--- config.mk ---
export PLATFORM = asap7
export DESIGN_NAME = face_instr_issuer
export DESIGN_NICKNAME = d
export VERILOG_FILES = /design/src/rtl/face_instr_issuer.sv
export SDC_FILE = /design/constraint.sdc
export NUM_CORES = 1
export LEC_CHECK = 0
export BUFFER_PORTS_ARGS = -buffer_cell BUFx2_ASAP7_75t_R
export CORE_AREA = 3 3 26.2 31
export CORNER = BC
export DETAILED_ROUTE_END_ITERATION = 8
export DIE_AREA = 0 0 29.2 34
export PLACE_DENSITY = 0.44
export SLEW_MARGIN = 0
export SYNTH_ARGS = -nofsm -noshare
export SYNTH_HDL_FRONTEND = slang
export SYNTH_SLANG_ARGS = --single-unit
--- constraint.sdc ---
# times in ps, capacitances in fF
create_clock -name clk -period 240 [get_ports clk]
set_input_delay 12 -clock clk [delete_from_list [all_inputs] [get_ports clk]]
set_output_delay 12 -clock clk [all_outputs]
set_load 1 [all_outputs]
--- src/rtl/face_instr_issuer.sv ---
// Frodo host instruction issuer: queues 27-bit payloads, wraps them with OPCODE, issues one word at a time.
// Latency: push into an empty FIFO with the FSM idle reaches instr_valid two cycles later; one idle bubble follows each handshake.
// Backpressure: host_ready drops when the FIFO is full or flushing, and a LAUNCH holds issue until eng_done or the watchdog expires.
module face_instr_issuer #(
    parameter int          FIFO_DEPTH     = 8,
    parameter logic [4:0]  OPCODE         = 5'b10101,
    parameter int          TIMEOUT_CYCLES = 4096
) (
    input  logic                              clk,
    input  logic                              rst,
    input  logic                              host_valid,
    input  logic [26:0]                       host_payload,
    output logic                              host_ready,
    input  logic                              flush,
    output logic [31:0]                       instr,
    output logic                              instr_valid,
    input  logic                              instr_ready,
    input  logic                              eng_done,
    output logic                              busy,
    output logic [$clog2(FIFO_DEPTH+1)-1:0]   fifo_count,
    output logic [15:0]                       done_count,
    output logic                              err,
    input  logic                              err_clr
);
    localparam int PW = $clog2(FIFO_DEPTH);
    localparam int CW = $clog2(FIFO_DEPTH+1);
    localparam int WW = $clog2(TIMEOUT_CYCLES+1);

    typedef enum logic [1:0] {IDLE, ISSUE, WAIT_DONE} state_t;

    state_t          state_q, state_d;
    logic [26:0]     mem_q [FIFO_DEPTH];
    logic [PW-1:0]   wr_ptr_q, wr_ptr_d, rd_ptr_q, rd_ptr_d;
    logic [CW-1:0]   count_q, count_d;
    logic [31:0]     instr_q, instr_d;
    logic            instr_valid_q, instr_valid_d;
    logic [WW-1:0]   wdog_q, wdog_d;
    logic [15:0]     done_q, done_d;
    logic            err_q, err_d;
    logic            full, push, pop;

    assign full       = (count_q == CW'(FIFO_DEPTH));
    assign host_ready = !full && !flush && !rst;
    assign push       = host_valid && host_ready;
    // flush outranks the pop so nothing escapes a FIFO being cleared
    assign pop        = (state_q == IDLE) && (count_q != '0) && !flush;

    always_comb begin
        wr_ptr_d = wr_ptr_q;
        rd_ptr_d = rd_ptr_q;
        count_d  = count_q;
        if (flush) begin
            wr_ptr_d = '0;
            rd_ptr_d = '0;
            count_d  = '0;
        end else begin
            if (push) wr_ptr_d = wr_ptr_q + PW'(1);
            if (pop)  rd_ptr_d = rd_ptr_q + PW'(1);
            if (push && !pop)      count_d = count_q + CW'(1);
            else if (pop && !push) count_d = count_q - CW'(1);
        end
    end

    always_ff @(posedge clk) begin
        if (push) mem_q[wr_ptr_q] <= host_payload;
    end

    always_comb begin
        state_d       = state_q;
        instr_d       = instr_q;
        instr_valid_d = instr_valid_q;
        wdog_d        = wdog_q;
        done_d        = done_q;
        err_d         = err_clr ? 1'b0 : err_q;
        case (state_q)
            IDLE: begin
                if (pop) begin
                    instr_d       = {OPCODE, mem_q[rd_ptr_q]};
                    instr_valid_d = 1'b1;
                    state_d       = ISSUE;
                end
            end
            ISSUE: begin
                if (instr_ready) begin
                    instr_valid_d = 1'b0;
                    if (instr_q[23:22] == 2'd0) begin
                        state_d = IDLE;
                    end else begin
                        state_d = WAIT_DONE;
                        wdog_d  = '0;
                    end
                end
            end
            WAIT_DONE: begin
                // completion beats a watchdog expiring in the same cycle
                if (eng_done) begin
                    done_d  = done_q + 16'd1;
                    state_d = IDLE;
                end else if (wdog_q == WW'(TIMEOUT_CYCLES-1)) begin
                    err_d   = 1'b1;
                    state_d = IDLE;
                end else begin
                    wdog_d  = wdog_q + WW'(1);
                end
            end
            default: state_d = IDLE;
        endcase
    end

    always_ff @(posedge clk or posedge rst) begin
        if (rst) begin
            state_q       <= IDLE;
            wr_ptr_q      <= '0;
            rd_ptr_q      <= '0;
            count_q       <= '0;
            instr_q       <= '0;
            instr_valid_q <= 1'b0;
            wdog_q        <= '0;
            done_q        <= '0;
            err_q         <= 1'b0;
        end else begin
            state_q       <= state_d;
            wr_ptr_q      <= wr_ptr_d;
            rd_ptr_q      <= rd_ptr_d;
            count_q       <= count_d;
            instr_q       <= instr_d;
            instr_valid_q <= instr_valid_d;
            wdog_q        <= wdog_d;
            done_q        <= done_d;
            err_q         <= err_d;
        end
    end

    assign instr       = instr_q;
    assign instr_valid = instr_valid_q;
    assign busy        = (state_q != IDLE) || (count_q != '0);
    assign fifo_count  = count_q;
    assign done_count  = done_q;
    assign err         = err_q;
endmodule

* Yosys cells after proc, flatten, opt, wreduce, memory -nomap -nowiden *
Memory sizes are Yosys's and may differ from the RTL's. A register that Yosys moved wholly into a read port is not among the register bits.
Cells that the tools add are included.

operators by class
  add/subtract/negate cells = 6
  eq/ne operators = 10
  multiplexer cells = 27
  reduce and logical (&&, ||, !) cells = 27

operators by type and width
  cell                                               count
  two-way mux 13 bit                                 4
  case mux 13 bit (2 select lines)                   1
  adder 16 x 1 -> 16 bit (second input constant)     1
  adder 13 x 1 -> 13 bit (second input constant)     1
  == test 13 x 12 -> 1 bit (second input constant)   1
  two-way mux 3 bit                                  4
  two-way mux 4 bit                                  3
  two-way mux 2 bit                                  5
  != test 2 bit (second input constant)              5
  nonzero test 2 bit                                 5
  two-way mux 1 bit                                  8
  logical AND 1 bit                                  7
  adder 3 x 1 -> 3 bit (second input constant)       2
  case mux 2 bit (3 select lines)                    1
  AND reduction 3 bit                                2
  logical NOT 1 bit                                  5
  AND reduction 5 bit                                1
  adder 4 x 1 -> 4 bit (second input constant)       1
  == test 4 bit (second input constant)              1
  logical NOT 2 bit                                  2
  AND reduction 2 bit                                2
  nonzero test 4 bit                                 1
  subtractor 4 x 1 -> 4 bit (second input constant)  1
  != test 3 bit (second input constant)              1
  5 further kinds                                    5

word-level totals
  register bits = 71
  bits in writable memories = 216
  memories = 1

memory list
  memory  depth  bits a word  rd ports  clocked after memory_dff  write ports  RTL line  source
  mem_q   8      27           1         1                         1            32        logic [26:0] mem_q [FIFO_DEPTH];

* Longest topological paths before layout *
Gate-level depths: netlist (run 1).

  word-level depth = 10
  depth in mapped cells = 10
  depth with buffers taken out = 8

* Least setup slack after synthesis (run 1) *
No wires, ideal clock.

  path type = register -> register
  start point = register count_q[1] (netlist: fifo_count[1])
  end point = register count_q[2] (netlist: fifo_count[2])
  library setup time = 15.0 ps
  data arrival time = 213.2 ps
  data required time = 225.0 ps
  setup slack = 11.8 ps
  cell stages (with the launch flop) = 10
  path buffers = 1
  clock period less this slack = 228.2 ps
  cells stage by stage = DFFASRHQNx1 -> AND4x1 -> OR3x1 -> BUFx2 -> NAND2x1 -> FAx1 -> INVx1 -> AND3x1 -> OR3x1 -> AOI21x1

between the ends
  longest elaborated chain between the ends = 8
  elaborated cells on any way between the ends = 18
  classes of those cells = 2 x add/sub; 1 x eq/ne; 3 x mux; 12 x reduce/logical

RTL lines
  element                                                                            RTL line  source
  start, declared                                                                    34        logic [CW-1:0] count_q, count_d;
  start signal, assigned                                                             125       count_q <= count_d;
  parallel branches: the longest is 8 deep, another holds subtractor 4 x 1 -> 4 bit  --

Parallel ways; which one is timed is not known. The select of a mux whose other input is x is not followed.
A chain may end at the register's enable or synchronous reset.

* Final worst setup path (run 1) *
  start point = register count_q[2] (netlist: fifo_count[2])
  end point = memory mem_q[0][20]

between the ends
  longest elaborated chain between the ends = 7

RTL lines
  element                                  RTL line  source
  == test 4 bit                            42        assign full = (count_q == CW'(FIFO_DEPTH));
  logical NOT 1 bit                        43        assign host_ready = !full && !flush && !rst;
  logical AND 1 bit (2 in series)          43
  logical AND 1 bit                        44        assign push = host_valid && host_ready;
  two-way mux 1 bit                        65        if (push) mem_q[wr_ptr_q] <= host_payload;
  two-way mux 1 bit (not written as such)  65
  end, declared                            32

Every way passes these cells.

==> impl_metrics.json, run 1 <==
{
  "worst_slew_pin_slew_ps": 81.7,
  "yosysWarnings": 1,
  "port-buffer-count": 87,
  "finalSetupViolCount": 0,
  "async_reset_ff_share_pct": 24.7,
  "ys_ff_latch": 287,
  "ff2ff_path_depth": 8,
  "cp_max_fo": 21,
  "layout_common_cells": "BUFx2 (231), NAND2x1 (221), DFFHQNx1 (216)",
  "finClkSkew_ps": 7.58,
  "synthCells": 1323,
  "drv_slew": 0,
  "first_pass_iters": 4,
  "synth_cell_type_count": 37,
  "m4_usage_pct": 1.24,
  "grtUsagem2_pct": 12.2,
  "die_x_um": 29.2,
  "p_int_mw": 3.93,
  "die-area_um2": 993,
  "avgSynthCellArea_um2": 0.145,
  "fin_tns_setup_ps": 0,
  "ir_drop_uv": 6060,
  "leakage_nw": 138,
  "worstHoldStart": "host_payload[16]",
  "multiInputGateArea_um2": 89.5,
  "register_area_um2": 89.9,
  "status": "finished clean",
  "core_area_um2": 638,
  "arrival_ps": 300,
  "path_class": "flip-flop to flip-flop",
  "gp_congestion": 0.540,
  "busiest_layer": "M2",
  "track_usage_pct": 5.42,
  "min_period_over_period_pct": 98.3,
  "seqPwrFrac_pct": 41.7,
  "ys_seq_area_share_pct": 47.0,
  "netlist_area_um2": 191,
  "area_growth_pct": 16.1,
  "finalNetCount": 1638,
  "grt_overflow": 0,
  "drive_gt1_share_pct": 44.0,
  "powerDensity_nw_per_um2": 25700,
  "die_h_um": 34,
  "crit_start": "fifo_count[2]$_DFFE_PP0P_",
  "dp_hpwl_um": 3050,
  "wl_um": 4590,
  "relSlewSlack_pct": 74.5,
  "clock_sinks": 287,
  "critPathCaptureType": "flip-flop",
  "antenna_cells": 0,
  "clk_pin_slew_ps": 16,
  "initial_core_util_pct": 30.0,
  "fill_cells": 2949,
  "wl_per_cell_um": 2.53,
  "cts_tree": "done",
  "hold_class": "input pin to flip-flop",
  "clockRootBuffer": "BUFx8",
  "grt_pass1_wl_um": 6860,
  "holdPathEnd": "mem_q[2][16]$_DFFE_PP_",
  "total_power_mw": 5.70,
  "via_per_inst": 6.95,
  "clockBufferDepth": 3,
  "numCtsBuffers": 17,
  "grt_max_degree": 44,
  "htreeDepth": 1,
  "grt_util_m3_pct": 11.6,
  "postRouteAntennaNets": 0,
  "period_minus_slack_ps": 236,
  "ys.flop_type": "DFFHQNx1",
  "crit_required_ps": 304,
  "combPwrFrac_pct": 34.7,
  "ioPinCount": 90,
  "drc_errors": 0,
  "worstSetupStartpointType": "flip-flop",
  "swShare_pct": 31.0,
  "r2r_end": "mem_q[0][20]$_DFFE_PP_",
  "layout_commonest_cell": "BUFx2",
  "finalHoldViolCount": 0,
  "rsz0062_at_grt": "no",
  "grt_pass1_vias": 11700,
  "hold_depth": 5,
  "drt_iter0_drc": 191,
  "regToRegSetupSlack_ps": 4,
  "rows": 102,
  "clockPowerShare_pct": 23.6,
  "power.switching_mw": 1.77,
  "maxCapViolCount": 0,
  "rr_startpoint": "fifo_count[2]$_DFFE_PP0P_",
  "clk_latency_ps": 69,
  "vias": 12600,
  "fmax_mhz": 4240
}
[metal layers]
metal / wire (um) / up-vias / share of wire, %
M7: 0 / - / 0
M4: 268 / 77 / 5.8
M6: 0 / 0 / 0
M2: 1920 / 7197 / 42
M3: 2300 / 394 / 50
M5: 104 / 0 / 2.3
M1: - / 4961 / -
[timing repair]
item                                    in CTS  in global routing
hold buffers                               138                  1
endpoints found under the setup margin       0                  5
gates resized for setup                      0                  3
hold endpoints to repair                   259                  1
setup buffers                                0                  2
[worst max-delay path, stage by stage, from the launching register on]
cell	delay, ps
DFFASRHQNx1	50
BUFx3	21
NAND3x2	14
OA211x2	29
AND4x2	41
BUFx12f	20
NOR2x1	11
AO21x1	17
BUFx2	13
[state kept, by name, indices dropped and copies added, names as in the netlist]
signal	count
mem_q	216
instr	28
done_count	16
wdog_q	13
fifo_count	4
rd_ptr_q	3
wr_ptr_q	3
state_q	2
err	1
instr_valid	1
[kinds of logic after synthesis]
| logic type | count (synthesis) | synth area share (%) |
|---|---|---|
| other | 2 | 0.0458 |
| DFF | 287 | 47.0 |
| AOI/OAI and AO/OA | 401 | 24.6 |
| and+or+nand+nor | 439 | 20.5 |
| adders and majority gates | 1 | 0.107 |
| xor gates and xnor gates | 19 | 1.60 |
| buffers and inverters | 174 | 6.18 |
[Yosys cell counts (3+ instances only)]
cell	number	area, um^2
NAND2x1	221	19.3
DFFHQNx1	216	63.0
OA21x2	172	17.6
AO21x1	122	10.7
AND2x2	92	8.05
DFFASRHQNx1	71	26.9
INVx1	71	3.11
BUFx2	63	4.59
NOR2x1	63	5.51
AO222x2	53	9.27
AO31x2	26	6.07
BUFx3	26	2.27
OR3x1	20	1.75
XNOR2x2	18	2.89
OAI21x1	14	1.63
OR4x1	13	1.33
AND3x1	9	0.787
BUFx6f	9	1.31
OR2x2	9	0.787
AND4x1	5	0.510
AOI21x1	4	0.467
BUFx4f	4	0.467
OA211x2	4	0.467
AO32x1	3	0.350
OR5x1	3	0.350
[power by group through the flow]
stage	Sequential [mW]	Combinational [mW]	Clock [mW]
global route	2.39	2.09	1.42
detailed placement	2.44	1.94	0
CTS	2.38	2.01	1.38
finish	2.38	1.98	1.35
global placement	2.44	1.93	0
floorplan	2.41	1.53	0
[how the worst max path moves through the flow]
stage          depth (start not counted)  slack (ps)                   endpoint
6_report                               8           4     mem_q[0][20]$_DFFE_PP_
5_1_grt                                7         0.4     mem_q[1][17]$_DFFE_PP_
4_1_cts                                8           9     mem_q[2][11]$_DFFE_PP_
3_5_place_dp                           6          23     mem_q[7][10]$_DFFE_PP_
3_3_place_gp                           7          21     mem_q[0][19]$_DFFE_PP_
2_1_floorplan                          9          12  fifo_count[2]$_DFFE_PP0P_
[final cells by class]
class | count | area share, %
sequential | 287 | 40.5
tie | 73 | 1.44
tap | 204 | 2.68
multi-input combinational | 860 | 40.3
clock buffer | 26 | 2.66
timing repair buffer | 292 | 10.8
inverter | 72 | 1.43
clock inverter | 4 | 0.184
[through the flow]
stage / worst slack [ps] / cell area [um^2] / std cells / hold slack (ps) / util (%)
5_1_grt: 0.414 / 222 / 1818 / 0.0312 / 34.8
4_1_cts: 9.46 / 222 / 1815 / 0.204 / 34.7
6_report: 4.04 / 222 / 1818 / 3.03 / 34.8
3_3_place_gp: 21.2 / 205 / 1647 / 24.9 / 32.2
3_5_place_dp: 22.8 / 205 / 1647 / 25.5 / 32.2
2_1_floorplan: 11.8 / 194 / 1394 / 6.03 / -
Note: power is estimated with default switching activity, not from simulation.
==> run 2: changes to the inputs <==
==> constraint.sdc (replaced) <==
# times in ps, capacitances in fF
create_clock -name clk -period 240 [get_ports clk]
set_input_delay 36 -clock clk [delete_from_list [all_inputs] [get_ports clk]]
set_output_delay 36 -clock clk [all_outputs]
set_load 1 [all_outputs]
==> impl_metrics.json, run 2 (synthesis gave the netlist of run 1 again) <==
{
  "ff2ff_path_depth": 7,
  "relSlewSlack_pct": 67.1,
  "worst-path-buf-inv": 2,
  "rr_startpoint": "fifo_count[2]$_DFFE_PP0P_",
  "fin_util_pct": 34.1,
  "port-buffer-count": 87,
  "drv_slew": 0,
  "status": "finished clean",
  "arrival_ps": 288,
  "preCtsSetupSlack_ps": 4.96,
  "gp_congestion": 0.540,
  "max_stage_delay_ps": 50,
  "ir_drop_uv": 8240,
  "cts_tree": "done",
  "total_power_mw": 5.81,
  "critPathCapture": "mem_q[3][11]$_DFFE_PP_",
  "worstSetupStartpointType": "flip-flop",
  "cp_cell_sequence": "BUFx6f -> AND3x1 -> AO211x2 -> OR4x2 -> BUFx6f -> NAND2x1 -> OA21x2",
  "die-area_um2": 993,
  "drc_errors": 0,
  "critPathCaptureType": "flip-flop",
  "cp_slowest_cell": "DFFASRHQNx1",
  "clk_pin_slew_ps": 16,
  "critPathMostFrequentCell": "BUFx6f",
  "finalNetCount": 1567,
  "min_period_over_period_pct": 97.0,
  "finalHoldViolCount": 0,
  "setup_ws_ps": 7.12,
  "leakage_nw": 136,
  "rsz0062_at_grt": "yes",
  "finClkSkew_ps": 13.0,
  "worst_slew_pin_slew_ps": 105,
  "antenna_cells": 0,
  "regToRegSetupSlack_ps": 7,
  "largest_reg_flops": 216,
  "r2r_end": "mem_q[3][11]$_DFFE_PP_",
  "finalSetupViolCount": 0,
  "via_per_inst": 7.12,
  "maxCapViolCount": 0,
  "regMostFlops": "mem_q",
  "cp.depth": 7,
  "rows": 102,
  "track_usage_pct": 5.41,
  "wl_um": 4660,
  "critPathTopFamily": "simple AND/OR/NAND/NOR gates",
  "clockBufferDepth": 3,
  "dp_hpwl_um": 3060,
  "layout_common_cells": "NAND2x1 (221), DFFHQNx1 (216), OA21x2 (172)",
  "clockRootBuffer": "BUFx8",
  "crit_start": "fifo_count[2]$_DFFE_PP0P_",
  "grt_pass1_vias": 11200,
  "hold_class": "input pin to asynchronous set/reset pin",
  "die_x_um": 29.2,
  "grt_overflow": 0,
  "ioPinCount": 90,
  "path_class": "flip-flop to flip-flop",
  "core_area_um2": 638,
  "wl_per_cell_um": 2.67,
  "vias": 12400,
  "crit_required_ps": 295,
  "die_h_um": 34,
  "grt_pass1_wl_um": 6800,
  "grt_max_degree": 44,
  "htreeDepth": 1,
  "layout_commonest_cell": "NAND2x1",
  "clock_sinks": 287,
  "drive_gt1_share_pct": 41.4,
  "numCtsBuffers": 17,
  "first_pass_iters": 4,
  "fmax_mhz": 4290,
  "powerDensity_nw_per_um2": 26700,
  "postRouteAntennaNets": 0,
  "period_minus_slack_ps": 233,
  "cp_max_fo": 8,
  "clk_latency_ps": 74,
  "area_growth_pct": 13.9,
  "drt_iter0_drc": 196,
  "initial_core_util_pct": 30.0
}
==> run 2: what timing repair did <==
item,4_1_cts,5_1_grt
resized for setup,1,2
hold buffers,51,9
gates cloned,0,1
pin swaps,0,2
setup buffers,1,10
endpoints found under the hold margin,242,39
setup endpoints to repair,1,68
==> run 2: worst min-delay path by stage <==
stage	end	slack [ps]	startpoint
after floorplan	fifo_count[2]$_DFFE_PP0P_	30	flush
after global placement	mem_q[7][26]$_DFFE_PP_	36	mem_q[7][26]$_DFFE_PP_
after detailed placement	mem_q[7][26]$_DFFE_PP_	36	mem_q[7][26]$_DFFE_PP_
after CTS	state_q[0]$_DFFE_PP0P_	0.2	instr_ready
after global routing	mem_q[4][1]$_DFFE_PP_	0.8	host_payload[1]
final	done_count[10]$_DFFE_PP0P_	1	rst
==> run 2: report_power, final <==
part           leakage, nW  internal, mW  switching, mW  total, mW
clock                 7.14         0.807          0.693       1.50
combinational         92.7          1.04          0.890       1.93
sequential            36.6          2.18          0.202       2.38
total                  136          4.03           1.78       5.81
==> run 2: final cells by class <==
class	instances	area (um^2)
clock buffers	23	6.65
clock inverters	6	0.627
fillers	2889	420
inverters	72	3.18
multi-input cells	860	89.5
flip-flops and latches	287	89.9
well taps	204	5.95
tie cells	73	3.19
repair buffers	221	18.8
==> run 2: tightest hold or removal path: stages <==
cell,delay [ps]
BUFx2,11
BUFx2,14
INVx2,38
==> run 2: per-stage QoR <==
stage	hold WS, ps	setup TNS, ps	std cells	instance area (um^2)
2_1_floorplan	30.0	0	1394	194
6_report	1.26	0	1746	218
5_1_grt	0.824	-2.36	1746	218
4_1_cts	0.150	0	1726	216
3_5_place_dp	36.0	0	1645	205
3_3_place_gp	35.7	0	1645	205
==> run 2: routing by layer <==
layer	track usage, %	wire, um
M6	0	0
M3	11.2	2290
M5	1.11	111
M4	0.905	204
M2	12.8	2060
M7	0	0
==> run 3: changes to the inputs <==
--- a/config.mk
+++ b/config.mk
@@ -5,11 +5,12 @@
 export SDC_FILE = /design/constraint.sdc
 export NUM_CORES = 1
 export LEC_CHECK = 0
+export ABC_AREA = 1
 export BUFFER_PORTS_ARGS = -buffer_cell BUFx2_ASAP7_75t_R
-export CORE_AREA = 3 3 26.2 31
+export CORE_AREA = 3 3 26.7 31.7
 export CORNER = BC
 export DETAILED_ROUTE_END_ITERATION = 8
-export DIE_AREA = 0 0 29.2 34
+export DIE_AREA = 0 0 29.7 34.7
 export PLACE_DENSITY = 0.44
 export SLEW_MARGIN = 0
 export SYNTH_ARGS = -nofsm -noshare
==> impl_metrics.json, run 3 <==
{
  "status": "finished clean",
  "vias": 13300,
  "min_period_over_period_pct": 95.7,
  "gp_congestion": 0.535,
  "critPathCaptureType": "flip-flop",
  "antenna_cells": 0,
  "yosysTopAreaCell": "DFFHQNx1",
  "rows": 105,
  "layout_common_cells": "OA21x2 (277), AO21x1 (253), INVx1 (217)",
  "cts_tree": "done",
  "via_per_inst": 6.67,
  "fmax_mhz": 4350,
  "area_growth_pct": 13.2,
  "yosysWarnings": 1,
  "regToRegSetupSlack_ps": 10,
  "die_x_um": 29.7,
  "finalHoldViolCount": 0,
  "dr_wl_m4_um": 245,
  "largest_reg_flops": 216,
  "worstSetupStartpointType": "flip-flop",
  "clk_latency_ps": 67,
  "path_class": "flip-flop to flip-flop",
  "port-buffer-count": 87,
  "drv_slew": 0,
  "ir_drop_uv": 10100,
  "drive_gt1_share_pct": 31.3,
  "hold_class": "input pin to asynchronous set/reset pin",
  "ys_seq_area_share_pct": 44.9,
  "first_pass_iters": 3,
  "clock_sinks": 287,
  "finClkSkew_ps": 6.71,
  "ioPinCount": 90,
  "synth_cell_type_count": 31,
  "netlist_area_um2": 200,
  "async_reset_ff_share_pct": 24.7,
  "ys.flop_type": "DFFHQNx1",
  "track_usage_pct": 5.22,
  "htreeDepth": 1,
  "regMostFlops": "mem_q",
  "die_h_um": 34.7,
  "grt_pass1_wl_um": 6950,
  "drt_iter0_drc": 176,
  "synthCells": 1566,
  "rr_startpoint": "fifo_count[0]$_DFFE_PP0P_",
  "clk_pin_slew_ps": 16,
  "core_area_um2": 671,
  "period_minus_slack_ps": 230,
  "grt_pass1_vias": 12100,
  "initial_core_util_pct": 29.9,
  "clockRootBuffer": "BUFx8",
  "hold_ws_ps": 2.62,
  "finalSetupViolCount": 0,
  "fin_tns_setup_ps": 0,
  "yosysMostFrequentCell": "OA21x2",
  "routed-wl-m3_um": 2170,
  "numCtsBuffers": 17,
  "crit_start": "fifo_count[0]$_DFFE_PP0P_",
  "netlist_top_cells_area": "DFFHQNx1 (31%), OA21x2 (14%), DFFASRHQNx1 (13%), AO21x1 (11%), NAND2x1 (7.1%)",
  "die-area_um2": 1030,
  "synth_common_cells": "OA21x2 (277), AO21x1 (253), INVx1 (219), DFFHQNx1 (216), NAND2x1 (162)",
  "hold_buffers": 63,
  "worst_slew_pin_slew_ps": 104,
  "cts_setup_buffers": 0,
  "powerDensity_nw_per_um2": 26600,
  "relSlewSlack_pct": 67.5,
  "maxCapViolCount": 0,
  "layout_commonest_cell": "OA21x2",
  "arrival_ps": 280,
  "rsz0062_at_grt": "no",
  "cp_max_fo": 7,
  "m2_length_um": 2070,
  "cts-resized-gates": 0,
  "grt_overflow": 0,
  "crit_required_ps": 291,
  "drc_errors": 0,
  "finalNetCount": 1803,
  "avgSynthCellArea_um2": 0.128,
  "leakage_nw": 140,
  "wl_per_cell_um": 2.30,
  "dp_hpwl_um": 3070,
  "wl_um": 4570,
  "clockBufferDepth": 3,
  "ys_ff_latch": 287,
  "grt_max_degree": 58,
  "synth_top_area_share_pct": 31.4,
  "postRouteAntennaNets": 0
}
run 3: cell type report:
type | instances | area [um^2]
Clock buffer | 24 | 6.02
Clock inverter | 6 | 0.933
Fill cell | 3244 | 444
Inverter | 221 | 9.75
Multi-Input combinational cell | 958 | 92.8
Sequential cell | 287 | 89.9
Tap cell | 210 | 6.12
Tie cell | 73 | 3.19
Timing Repair Buffer | 210 | 18.1
run 3: routing by layer:
| layer | GRT usage, % | part of all wire (%) | vias up |
|---|---|---|---|
| M1 | - | - | 5351 |
| M2 | 12.7 | 45 | 7477 |
| M3 | 10.6 | 47 | 391 |
| M4 | 0.939 | 5.4 | 55 |
| M5 | 0.883 | 1.9 | 0 |
| M6 | 0 | 0 | 0 |
| M7 | 0 | 0 | - |
run 3: path summary, 6_finish.rpt:
kind                                             end  cells after the start
setup / recovery           fifo_count[2]$_DFFE_PP0P_                      9
hold / removal             done_count[2]$_DFFE_PP0P_                      3
setup reg to reg           fifo_count[2]$_DFFE_PP0P_                      9
hold reg to reg               wdog_q[12]$_DFFE_PP0P_                      1
max in group asynchronous       instr[9]$_DFFE_PP0P_                      4
min in group clk              mem_q[5][25]$_DFFE_PP_                      3
run 3: through the flow:
stage	area (um^2)	utilization [%]	std cells	setup WS [ps]	total power, mW
after floorplan	203	-	1637	8.59	4.23
after global placement	215	32.1	1896	14.0	4.69
after detailed placement	215	32.1	1896	14.3	4.69
after CTS	227	33.8	1989	7.52	6.11
after global routing	227	33.8	1989	0.0280	6.26
final	227	33.8	1989	10.4	6.03
run 3: worst max-delay path, cell delays in order (launching register included):
cell and delay, ps:
DFFASRHQNx1 54, NAND2x1 18, OA21x2 22, NAND2x2 15, INVx1 18, NAND2x2 9, FAx1 19, XNOR2x2 29
XOR2x2 19, OAI21x1 8
run 3: report_power, final:
part           internal, mW  leakage (nW)  switching (mW)
Clock                 0.715          6.48           0.695
Sequential             2.12          38.7           0.116
Combinational          1.23          94.6            1.15
Total                  4.07           140            1.96
run 3: logic make-up after synthesis:
logic type | synth area share [%]
compound gates | 28.6
simple gates | 16.6
buf+inv | 8.76
flops | 44.9
xor+xnor | 1.04
other cells | 0.0437
fa+ha+maj | 0.102
